--- config.mk ---
export PLATFORM = asap7
export DESIGN_NAME = load_store_unit
export DESIGN_NICKNAME = d
export VERILOG_FILES = /design/src/rtl/load_store_unit.sv
export SDC_FILE = /design/constraint.sdc
export NUM_CORES = 1
export LEC_CHECK = 0
export ABC_AREA = 1
export BUFFER_PORTS_ARGS = -buffer_cell BUFx2_ASAP7_75t_R
export CORE_ASPECT_RATIO = 1.5
export CORE_MARGIN = 1
export CORE_UTILIZATION = 50
export CORNER = TC
export CTS_CLUSTER_DIAMETER = 10
export CTS_CLUSTER_SIZE = 24
export DETAILED_ROUTE_END_ITERATION = 16
export PLACE_DENSITY = 0.77
export RECOVER_POWER = 50
export SYNTH_ARGS = -nofsm -noshare
export SYNTH_HDL_FRONTEND = slang
export SYNTH_SLANG_ARGS = --single-unit
--- constraint.sdc ---
# times in ps, capacitances in fF
create_clock -name clk -period 325 [get_ports clk]
set_clock_uncertainty 20 [all_clocks]
set_input_delay 0 -clock clk [delete_from_list [all_inputs] [get_ports clk]]
set_output_delay 0 -clock clk [all_outputs]
set_load 2 [all_outputs]
--- src/rtl/load_store_unit.sv ---
// rtl/load_store_unit.sv - word-aligned load/store stage with memory request/ready handshake
// Optional build macro MISALIGN_TRAP_EN: misaligned half/word accesses fault instead of being forced aligned.
module load_store_unit #(
    parameter int ADDR_W  = 32,
    parameter int TIMEOUT = 16
) (
    input  logic              clk,
    input  logic              reset,
    input  logic              memRead,
    input  logic              memWrite,
    input  logic [2:0]        funct3,
    input  logic [ADDR_W-1:0] addr,
    input  logic [31:0]       storeData,
    output logic              busy,
    output logic              done,
    output logic [31:0]       loadData,
    output logic              fault,
    output logic              memReq,
    output logic              memWe,
    output logic [ADDR_W-1:0] memAddr,
    output logic [31:0]       memWdata,
    output logic [3:0]        memBe,
    input  logic              memReady,
    input  logic [31:0]       memRdata
);

    typedef enum logic [1:0] {IDLE, ACCESS, RESP} state_t;

    localparam int CW = (TIMEOUT > 1) ? $clog2(TIMEOUT + 1) : 1;
    localparam logic [CW-1:0] TLAST = CW'(TIMEOUT - 1);

    state_t          state, state_nx;
    logic [1:0]      off_r;
    logic            we_r;
    logic            fault_r;
    logic [CW-1:0]   cnt;

    logic            is_byte, is_half;
    logic [1:0]      eff_off;
    logic [3:0]      be_in;
    logic [31:0]     wdata_in;
    logic            single, both, trap, timed_out;
    logic            unused;

    assign unused  = funct3[2];
    assign is_byte = (funct3[1:0] == 2'b00);
    assign is_half = (funct3[1:0] == 2'b01);
    assign single  = memRead ^ memWrite;
    assign both    = memRead & memWrite;

    // Offsets below the access size are dropped so untrapped misaligned accesses land aligned.
    always_comb begin
        eff_off  = 2'b00;
        be_in    = 4'b1111;
        wdata_in = storeData;
        if (is_byte) begin
            eff_off  = addr[1:0];
            be_in    = 4'b0001 << addr[1:0];
            wdata_in = {4{storeData[7:0]}};
        end else if (is_half) begin
            eff_off  = {addr[1], 1'b0};
            be_in    = 4'b0011 << {addr[1], 1'b0};
            wdata_in = {2{storeData[15:0]}};
        end
    end

`ifdef MISALIGN_TRAP_EN
    assign trap = (is_half & addr[0]) | (funct3[1] & (addr[1:0] != 2'b00));
`else
    assign trap = 1'b0;
`endif

    assign timed_out = (TIMEOUT > 0) && !memReady && (cnt == TLAST);

    always_comb begin
        state_nx = state;
        case (state)
            IDLE: begin
                if (single)
                    state_nx = trap ? RESP : ACCESS;
                else if (both)
                    state_nx = RESP;
            end
            ACCESS: begin
                if (memReady || timed_out)
                    state_nx = RESP;
            end
            RESP:    state_nx = IDLE;
            default: state_nx = IDLE;
        endcase
    end

    always_ff @(posedge clk) begin
        if (reset) begin
            state    <= IDLE;
            off_r    <= 2'b00;
            we_r     <= 1'b0;
            fault_r  <= 1'b0;
            cnt      <= '0;
            loadData <= 32'h0;
            memAddr  <= '0;
            memWdata <= 32'h0;
            memBe    <= 4'b0000;
        end else begin
            state <= state_nx;
            case (state)
                IDLE: begin
                    if (single) begin
                        we_r     <= memWrite;
                        off_r    <= eff_off;
                        memAddr  <= {addr[ADDR_W-1:2], 2'b00};
                        memWdata <= wdata_in;
                        memBe    <= memWrite ? be_in : 4'b0000;
                        cnt      <= '0;
                        fault_r  <= trap;
                        if (trap && memRead)
                            loadData <= 32'h0;
                    end else if (both) begin
                        fault_r <= 1'b1;
                    end
                end
                ACCESS: begin
                    if (memReady) begin
                        fault_r <= 1'b0;
                        if (!we_r)
                            loadData <= memRdata >> {off_r, 3'b000};
                    end else begin
                        cnt <= cnt + 1'b1;
                        if (timed_out) begin
                            fault_r <= 1'b1;
                            if (!we_r)
                                loadData <= 32'h0;
                        end
                    end
                end
                default: ;
            endcase
        end
    end

    assign memReq = (state == ACCESS);
    assign memWe  = (state == ACCESS) & we_r;
    assign done   = (state == RESP);
    assign fault  = (state == RESP) & fault_r;
    assign busy   = (state == ACCESS) | ((state == IDLE) & (memRead | memWrite));

endmodule

Yosys cells after proc, flatten, opt, wreduce, memory -nomap -nowiden
Cells that the tools add are included.

Add/sub/neg operators: 1. Equal/unequal tests: 9. Shifts and indexed selects: 3. Mux-type cells: 23. Bitwise operators: 8. Reductions and logical operators: 12.

Operator list (number): $mux 32 (6); $shr 32x5->32 (1); $mux 4 (3); $mux 2 (5); $mux 5 (2); $pmux 5 s2 (1); $reduce_and 3->1 (3); $add 5x1->5 const B (1); $eq 5x4->1 const B (1); $and 1x1->1 (4); $eq 2x1->1 const B (2); $logic_not 2->1 (2); $mux 1 (4); $ne 2x2->1 const B (2); $pmux 2 s2 (1); $reduce_and 2->1 (2); $reduce_bool 2->1 (2); $shl 1x2->4 const A (1); $shl 2x2->4 const A (1); $ne 3x1->1 const B (1); $ne 3x3->1 const B (1); $eq 2x2->1 const B (1); $ne 2x1->1 const B (1); $or 1x1->1 (2); 6 further kinds (6).

Register bits: 109. Bits of input ports: 104. Output and inout port bits: 105. Logic and storage cells: 65.

Logic depth before layout (Yosys ltp)
Gate-level depths: netlist (run 1).

Depth in word-level cells: 5. Mapped depth: 7. Depth with buffers taken out: 7.

Worst setup path before layout (run 1)
OpenSTA, ideal clock, no wires.

Path type: register to register. From: reg cnt[0]. To: reg loadData[0]. Library setup time: 21.5 ps. Data arrival time: 223.0 ps. Setup slack: 60.5 ps. Cell stages (with the launch flop): 8. Path buffers: 1. Period minus slack after synthesis: 264.5 ps. Cell sequence: DFFHQNx1 -> NOR2x2 -> NAND2x2 -> OAI21x1 -> NAND2x2 -> BUFx12f -> OAI21x1 -> AOI21x1.

Word-level cells in the longest chain between the ends: 4.

Ends and longest elaborated chain: from (decl) (RTL line 36) `logic [CW-1:0] cnt;`; from (signal assigned) (RTL line 128) `cnt <= cnt + 1'b1;`; $eq 5x4->1 (RTL line 73) `assign timed_out = (TIMEOUT > 0) && !memReady && (cnt == TLAST);`; $logic_and 1x1->1 (RTL line 73); $reduce_bool 2->1 (no line); $reduce_and 3->1 (no line); to (signal assigned) (RTL line 126) `loadData <= memRdata >> {off_r, 3'b000};`; to (decl) (RTL line 16) `output logic [31:0] loadData,`.

Every way passes these cells. A chain may end at the register's enable or synchronous reset.

Final worst setup path (run 1)
From: reg state[0]. To: reg loadData[3].

Word-level cells in the longest chain between the ends: 2.

Ends and longest elaborated chain: from (decl) (RTL line 32) `state_t state, state_nx;`; from (signal assigned) (RTL line 105) `state <= state_nx;`; $eq 2x1->1 (RTL line 106) `case (state)`; $reduce_and 3->1 (no line).

Every way passes these cells.

==> results.cfg, run 1 <==
[synth]
yosysUniqueCellTypes = 28
synth_seq_cells = 109
avgSynthCellArea_sq_um = 0.1222
synth_top_area_frac = 0.3459
seq_area_frac_synth = 0.3459
synth-async-reset-ratio = 0
yosys.area.top_type = DFFHQNx1
mappedNetlistArea_sq_um = 91.88
synth_simple_gate_area_frac = 0.1836
synthesis.instances = 752
synth_common_cells = INVx1, OA21x2, DFFHQNx1, AOI21x1, OAI21x1
synth-compound-area-share = 0.3458
synth_adder_area_share = 0
synth_warnings = 1
synth.area.top_cells = DFFHQNx1, OA21x2, AOI21x1
synth_most_common_cell = INVx1
synth_comb_area_leader = compound AO/OA/AOI/OAI gates
synth_xor_area_frac = 0.001904
ys.flop_type = DFFHQNx1

[outcome]
status = completed

[floorplanning]
initial_core_util = 0.5064
dieHeight_um = 18.60
fp.dieW_um = 13.07
dieArea_sq_um = 243.1
pin_count = 209
rows = 61
core_area_sq_um = 181.4

[critical_path]
path_class = flip-flop to flip-flop
crit_required_ps = 379
cp_slowest_cell = DFFHQNx1
critPathCaptureType = flip-flop
r2r_cells = 8
crit_chain = INVx1, NAND2x1, AOI21x1, BUFx6f, NAND3x1, BUFx2, AOI21x1, BUFx2
cp_max_fo = 32
cp.arrival_ps = 372
start_kind = flip-flop
critPathMaxStageDelay_ps = 64

[run]
max_cap_violations = 0

[cells_and_area]
final_core_util = 0.7951
drive_gt1_frac = 0.6165
final_cells = 1517
nets = 1494
area_growth_pct = 57.00
num-fill-cells = 671
diodes = 0
finalInstanceArea_sq_um = 144.3

[power_and_ir_drop]
vdd_drop_max_mv = 4.931
leakagePower_uw = 0.1295
power.density_nw_per_um2 = 8836

[cts]
cts.path.max_buffers = 2
clockRootBuffer = BUFx4
h-tree-depth = 3
clk_pin_slew_ps = 40
clock_latency_ps = 73
cts_tree = done
post-cts-setup-buffers = 0
cts_buffers = 9
cts_sinks = 109

[timing]
worst_hold_slack_ps = 0.5572
period_share = 0.9806
slew_headroom = 0.4492
drv_slew = 0
finalHoldViolCount = 0
setup-tns-final_ps = 0
fin_crit_ps = 318.7
setup_viol = 0
fmax_mhz = 3138
worst_pin_slew_ps = 176.2

[grt]
grt-ovfl-total = 0
grt_max_degree = 56
grt_pass1_vias = 8072
grt_pass1_wl_um = 3890
grt_util_all_layers = 0.1261

[detailed_routing]
viasPerCell = 6.417
dr_total_vias = 9735
wl_m4_um = 345
wl_per_cell_um = 2.092
first_pass_iters = 6
drc = 0
ant_nets = 0
wl_m3_um = 1738
drt-m2-wl_um = 889
top_layer = M5
first_iter_violations = 150
drt_wl_total_um = 3174

[placed_design]
dp.cells = 1046
dpl.hpwl_um = 1538
place_area_sq_um = 107.8
place.gp.congestion = 0.5497
port_buffers = 205

[worst_hold_path]
hold_class = input port to flip-flop
min_path_cells = 7
-- power breakdown --
group          total (uW)  leakage [uW]  internal, uW  switching [uW]
combinational         511         0.102           249             262
sequential            470        0.0245           451            18.2
clock                 294       0.00347           127             168
-- per-layer routing --
metal | up-vias | GRT usage
M7 | - | 0
M6 | 0 | 0
M5 | 0 | 0.05269
M4 | 179 | 0.04037
M3 | 819 | 0.2906
M2 | 5046 | 0.2245
M1 | 3691 | -
-- cell usage in the layout, fill, tap and decap left out, types with 30 or more instances in the layout --
master / count
OAI21x1: 51
DFFHQNx1: 107
NOR2x1: 44
OA21x2: 114
BUFx2: 662
INVx1: 133
NAND2x1: 30
NAND3x1: 37
AOI21x1: 74
AO21x1: 35
-- registers in the layout, indices dropped and copies added (netlist names) --
| register | cells |
|---|---|
| cnt | 5 |
| fault_r | 1 |
| loadData | 32 |
| memAddr | 30 |
| memBe | 4 |
| memWdata | 32 |
| off_r | 2 |
| state | 2 |
| we_r | 1 |
-- logic make-up (layout without fill, tap and decap cells) --
group | Yosys count | count (layout)
compound gates | 288 | 288
other cells | 1 | 2
buf+inv | 195 | 837
flops | 109 | 109
simple gates | 158 | 158
xor+xnor | 1 | 1
-- repair_timing --
action | in CTS | in global routing
endpoints found under the setup margin | 0 | 0
resized for setup | 0 | 0
hold buffers | 214 | 241
endpoints found under the hold margin | 109 | 93
-- critical path, delay by kind of cell (launching register included) --
| kind | cells | cell delay (ps) |
|---|---|---|
| buffers and inverters | 4 | 120 |
| flip-flops | 1 | 64 |
| AO/OA/AOI/OAI | 2 | 31 |
| AND/OR/NAND/NOR | 2 | 77 |
-- cell type report --
cell class,count,area (sq um),area share
timing repair buffer,682,50.42,0.3495
multi-input combinational,447,48.76,0.3380
sequential,109,31.81,0.2205
inverter,139,6.284,0.04356
tap,122,3.558,0.02466
clock buffer,11,1.793,0.01243
clock inverter,5,1.545,0.01071
tie,2,0.08748,0.0006064
-- worst paths after layout --
path,startpoint,endpoint,slack (ps)
max reg2reg,state[0],loadData[3],6
min reg2reg,memWdata[18],memWdata[18],31
min,memRdata[19],loadData[11],0.6
max,state[0],loadData[3],6
-- per-stage QoR --
stage | setup slack (ps) | total power (uW)
floorplan | 60.55 | 769.4
global placement | 34.70 | 849.5
detailed placement | 34.09 | 850.9
CTS | 14.98 | 1187
global route | -1.406 | 1301
finish | 6.317 | 1275
Power figures use the tool's default switching activity.
==> inputs of run 2 (changes only) <==
--- a/config.mk
+++ b/config.mk
@@ -5,7 +5,6 @@
 export SDC_FILE = /design/constraint.sdc
 export NUM_CORES = 1
 export LEC_CHECK = 0
-export ABC_AREA = 1
 export BUFFER_PORTS_ARGS = -buffer_cell BUFx2_ASAP7_75t_R
 export CORE_ASPECT_RATIO = 1.5
 export CORE_MARGIN = 1
@@ -14,7 +13,7 @@
 export CTS_CLUSTER_DIAMETER = 10
 export CTS_CLUSTER_SIZE = 24
 export DETAILED_ROUTE_END_ITERATION = 16
-export PLACE_DENSITY = 0.77
+export PLACE_DENSITY = 0.78
 export RECOVER_POWER = 50
 export SYNTH_ARGS = -nofsm -noshare
 export SYNTH_HDL_FRONTEND = slang
==> run 2 against run 1 <==
- the flow now finishes with violations (hold timing)
- synthesized area fell by 10%
- sequential share of layout area rose by 3.7 points
- critical path type unchanged
- combinational power down 20%
==> results.cfg, run 2 <==
[synth]
synth_most_common_cell = INVx1
avgSynthCellArea_sq_um = 0.1257
synth_common_cells = INVx1, DFFHQNx1, OA211x2, OR2x2, AO21x1
synth-async-reset-ratio = 0
yosys.area.top_type = DFFHQNx1
synth_seq_cells = 109
synthesis.instances = 655
yosysUniqueCellTypes = 32
ys.flop_type = DFFHQNx1
mappedNetlistArea_sq_um = 82.33
synth_top_area_frac = 0.3860
synth.area.top_cells = DFFHQNx1, OA211x2, INVx1
seq_area_frac_synth = 0.3860
synth_warnings = 1

[power_and_ir_drop]
leakagePower_uw = 0.1149
clock_power_share = 0.232
power_switching_uw = 351.1
swShare = 0.3055
seq_power_share = 0.412
pwr-share-comb = 0.355
vdd_drop_max_mv = 4.574
internal_power_uw = 797.9
power.density_nw_per_um2 = 9292

[worst_hold_path]
hold_start = funct3[0]
min_path_cells = 5
hold_class = input port to flip-flop

[grt]
grt_max_degree = 56
grt-ovfl-total = 0
grt_pass1_vias = 7555
grt_pass1_wl_um = 3667
grt_util_all_layers = 0.1278

[detailed_routing]
drc = 0
viasPerCell = 6.624
dr_total_vias = 8452
wl_m3_um = 1486
drt_wl_total_um = 2711
drt-m2-wl_um = 766
wl_m4_um = 283
wl_per_cell_um = 2.125
first_pass_iters = 4
first_iter_violations = 217
ant_nets = 0

[critical_path]
crit_chain = BUFx4f, NAND2x1, OA211x2, BUFx2, OR5x1, BUFx2, OAI21x1, BUFx2
start_kind = flip-flop
cp_max_fo = 41
path_class = flip-flop to flip-flop
path_buf_inv = 4
rr_startpoint = off_r[0]
r2r_cells = 8
crit_cells = 8
cpMostUsedCell = BUFx2
startpoint = off_r[0]
critPathCaptureType = flip-flop
critPathMaxStageDelay_ps = 62
cp_slowest_cell = DFFHQNx1
path_delay_family = buffers and inverters
cp.arrival_ps = 354
crit_required_ps = 365

[cells_and_area]
top_regs = loadData: 32 flops, memWdata: 32 flops, memAddr: 30 flops
diodes = 0
area_growth_pct = 50.20
num-fill-cells = 671
mostFrequentLayoutCells = BUFx2, INVx1, DFFHQNx1
drive_gt1_frac = 0.6566
layout_commonest_cell = BUFx2
finalInstanceArea_sq_um = 123.7
final_core_util = 0.7710
nets = 1261
final_cells = 1276

[timing]
setup-tns-final_ps = 0
fin_crit_ps = 314.5
fin_ws_ps = 10.53
period_share = 0.9676
finalHoldViolCount = 1
worst_pin_slew_ps = 143.6
setup_viol = 0
rsz0062_at_grt = no
drv_slew = 0
worst_hold_slack_ps = -0.5787
slew_headroom = 0.5512
fmax_mhz = 3180

[cts]
clk_pin_slew_ps = 35
clockRootBuffer = BUFx4
cts_buffers = 9
cts_sinks = 109
cts_tree = done
h-tree-depth = 3
clock_latency_ps = 67
cts.path.max_buffers = 2
post-cts-setup-buffers = 0

[outcome]
status = complete, but fails checks
violations = hold timing

[floorplanning]
initial_core_util = 0.5133
fp.dieW_um = 12.48
dieHeight_um = 17.72
core_area_sq_um = 160.4
pin_count = 209
rows = 57
dieArea_sq_um = 221.0

[placed_design]
place_ws_ps = 44.48
place.gp.congestion = 0.5715
dp.cells = 936
port_buffers = 205
dpl.hpwl_um = 1549
place_area_sq_um = 97.69

[run]
max_cap_violations = 0
==> run 2: changes by cell type after synthesis, moves of 10 or more <==
cell      delta
OAI21x1     -40
AND2x2      +16
AOI211x1    +22
OR2x2       +41
NAND2x1     -10
INVx1       -17
NOR2x1      -30
OA21x2      -96
NAND3x1     -36
AOI21x1     -72
OA211x2     +78
==> run 2: final cells by class <==
| cell class | count | area, sq um | share of cell area |
|---|---|---|---|
| multi-input cells | 375 | 40.96 | 0.3312 |
| clock inverters | 2 | 0.2041 | 0.001651 |
| clock buffers | 14 | 2.100 | 0.01698 |
| well taps | 114 | 3.324 | 0.02688 |
| flip-flops and latches | 109 | 31.81 | 0.2573 |
| repair buffers | 543 | 40.05 | 0.3239 |
| tie cells | 2 | 0.08748 | 0.0007074 |
| inverters | 117 | 5.132 | 0.04150 |
==> run 2: per-stage QoR <==
stage | total power, uW | hold slack, ps
4_1_cts | 1101 | -37.30
5_1_grt | 1173 | 1.700
6_report | 1149 | -0.5787
3_5_place_dp | 796.7 | 13.66
3_3_place_gp | 791.9 | 13.72
2_1_floorplan | 714.7 | -6.125
==> run 2: power groups by stage <==
stage | sequential, uW | clock [uW] | combinational [uW]
finish | 474 | 267 | 408
global route | 476 | 275 | 422
CTS | 473 | 266 | 363
detailed placement | 490 | 0 | 306
global placement | 490 | 0 | 302
floorplan | 485 | 0 | 229
==> run 2: tightest hold or removal path, stage by stage <==
cell,delay (ps)
BUFx2,16
NOR2x1,22
AND2x2,30
OA21x2,23
BUFx2,17
==> run 2: cell families (layout without fill, tap and decap cells) <==
group / Yosys count / after routing / share of synthesized area
AND/OR/NAND/NOR: 165 / 165 / 0.1847
AO/OA/AOI/OAI: 208 / 208 / 0.3088
other: 1 / 2 / 0.0005313
flip-flops: 109 / 109 / 0.3860
buffers and inverters: 170 / 676 / 0.1160
XOR/XNOR: 2 / 2 / 0.003896
==> run 2: metal layers <==
layer,vias up,global-route usage,share of wire
M6,0,0,0
M5,0,0.04942,0.065
M3,688,0.2857,0.55
M7,-,0,0
M1,3233,-,-
M2,4367,0.2427,0.28
M4,164,0.03807,0.10
==> run 2: path summary, 6_finish.rpt <==
kind | to | slack, ps
setup / recovery | loadData[1] | 11
hold / removal | memWdata[27] | -0.6
setup reg to reg | loadData[1] | 11
hold reg to reg | cnt[1] | 50
==> run 2: repair_timing <==
action | 4_1_cts | 5_1_grt
hold endpoints to repair | 106 | 60
hold buffers | 193 | 131
gates resized for setup | 0 | 4
endpoints found under the setup margin | 0 | 3
==> inputs of run 3 (changes only) <==
--- a/config.mk
+++ b/config.mk
@@ -5,7 +5,7 @@
 export SDC_FILE = /design/constraint.sdc
 export NUM_CORES = 1
 export LEC_CHECK = 0
-export BUFFER_PORTS_ARGS = -buffer_cell BUFx2_ASAP7_75t_R
+export BUFFER_PORTS_ARGS = -buffer_cell BUFx3_ASAP7_75t_R
 export CORE_ASPECT_RATIO = 1.5
 export CORE_MARGIN = 1
 export CORE_UTILIZATION = 50
==> run 3 against run 2 <==
- the flow now finishes without violations
- combinational power grew 3%
- count of clock-buffer cells in the layout shrank 3
- register-to-register slack lost 8 ps
- critical path depth is the same
- worst hold slack gained 1.8 ps
- critical path type unchanged
- largest cell class is now buffers
- largest power group unchanged
==> results.cfg, run 3 (synthesis gave the netlist of run 2 again) <==
[detailed_routing]
first_iter_violations = 183
drt_wl_total_um = 2686
first_pass_iters = 4
wl_per_cell_um = 2.063
viasPerCell = 6.603
ant_nets = 0
drc = 0
dr_total_vias = 8597

[critical_path]
critPathCaptureType = flip-flop
crit_chain = BUFx4, NAND2x1, OA211x2, BUFx2, OR5x1, BUFx2, OAI21x1, BUFx2
critPathMaxStageDelay_ps = 59
cp_max_fo = 41
cpMostUsedCell = BUFx2
crit_required_ps = 363
cp_slowest_cell = DFFHQNx1
start_kind = flip-flop
cp.arrival_ps = 360
r2r_cells = 8
path_class = flip-flop to flip-flop

[timing]
drv_slew = 0
period_share = 0.9922
setup_viol = 0
slew_headroom = 0.5900
worst_pin_slew_ps = 131.2
fmax_mhz = 3101
setup-tns-final_ps = 0
finalHoldViolCount = 0
fin_crit_ps = 322.5

[cts]
cts_buffers = 9
cts_sinks = 109
clk_pin_slew_ps = 31
cts_tree = done
h-tree-depth = 3
cts.path.max_buffers = 2
clock_latency_ps = 68
clockRootBuffer = BUFx4

[grt]
grt_max_degree = 48
grt_pass1_vias = 7678
grt-ovfl-total = 0
grt_util_all_layers = 0.1254
grt_pass1_wl_um = 3621

[cells_and_area]
drive_gt1_frac = 0.6633
num-fill-cells = 715
final_core_util = 0.7897
top_regs = loadData: 32 flops, memWdata: 32 flops, memAddr: 30 flops
regArea_sq_um = 31.80
layout_commonest_cell = BUFx2
diodes = 0
area_growth_pct = 53.83
multi_input_area_sq_um = 40.96
nets = 1287
final_cells = 1302
mostFrequentLayoutCells = BUFx2, BUFx3, INVx1

[run]
max_cap_violations = 0

[power_and_ir_drop]
vdd_drop_max_mv = 3.289
power.total_uw = 1114
leakagePower_uw = 0.1198
power.density_nw_per_um2 = 8797

[placed_design]
dp.cells = 939
place.gp.congestion = 0.5631
port_buffers = 205
dpl.hpwl_um = 1571

[floorplanning]
fp.dieW_um = 12.48
core_area_sq_um = 160.4
dieHeight_um = 17.72
dieArea_sq_um = 221.0
initial_core_util = 0.5133
pin_count = 209
rows = 57

[worst_hold_path]
min_path_cells = 6
hold_class = input port to flip-flop

[outcome]
status = completed
==> run 3: final cells by class <==
| cell class | instances | area share |
|---|---|---|
| Tie cell | 2 | 0.0006907 |
| Tap cell | 114 | 0.02625 |
| Clock inverter | 5 | 0.005641 |
| Inverter | 117 | 0.04052 |
| Sequential cell | 109 | 0.2511 |
| Multi-Input combinational cell | 375 | 0.3234 |
| Timing Repair Buffer | 569 | 0.3430 |
| Clock buffer | 11 | 0.009439 |
==> run 3: final timing paths <==
check | startpoint | to | slack, ps
worst max-delay path | off_r[0] | loadData[4] | 3
worst min-delay path | memWrite | state[1] | 1
worst max register to register | off_r[0] | loadData[4] | 3
worst min register to register | loadData[1] | loadData[1] | 49
==> run 3: critical path, delay by kind of cell (launching register included) <==
family	cells	cell delay, ps
simple gates	2	62
compound gates	2	44
flops	1	59
buf+inv	4	119
==> run 3: where the power goes <==
group | internal, uW | total, uW | switching, uW
logic | 227 | 421 | 194
clock network | 76.2 | 220 | 143
registers | 453 | 473 | 19.8
total | 756 | 1110 | 358
==> run 3: metal layers <==
metal	track usage	vias to the layer above	wire length [um]
M7	0	-	0
M6	0	0	0
M5	0.04563	0	146
M4	0.03641	161	292
M3	0.2834	664	1469
M2	0.2381	4487	778
M1	-	3285	-
==> run 3: per-stage QoR <==
step | hold WS, ps | instance area (sq um) | setup slack, ps
6_report | 1.258 | 126.7 | 2.527
5_1_grt | -0.6938 | 126.7 | -1.157
4_1_cts | -40.94 | 116.8 | 6.009
3_5_place_dp | 11.74 | 100.8 | 29.48
3_3_place_gp | 11.33 | 100.8 | 34.82
2_1_floorplan | -6.125 | 82.38 | 54.53
==> run 3: what timing repair did <==
action | in CTS | in global routing
hold buffers | 193 | 153
endpoints found under the hold margin | 108 | 58
resized for setup | 0 | 2
endpoints found under the setup margin | 0 | 4
setup buffers | 0 | 1
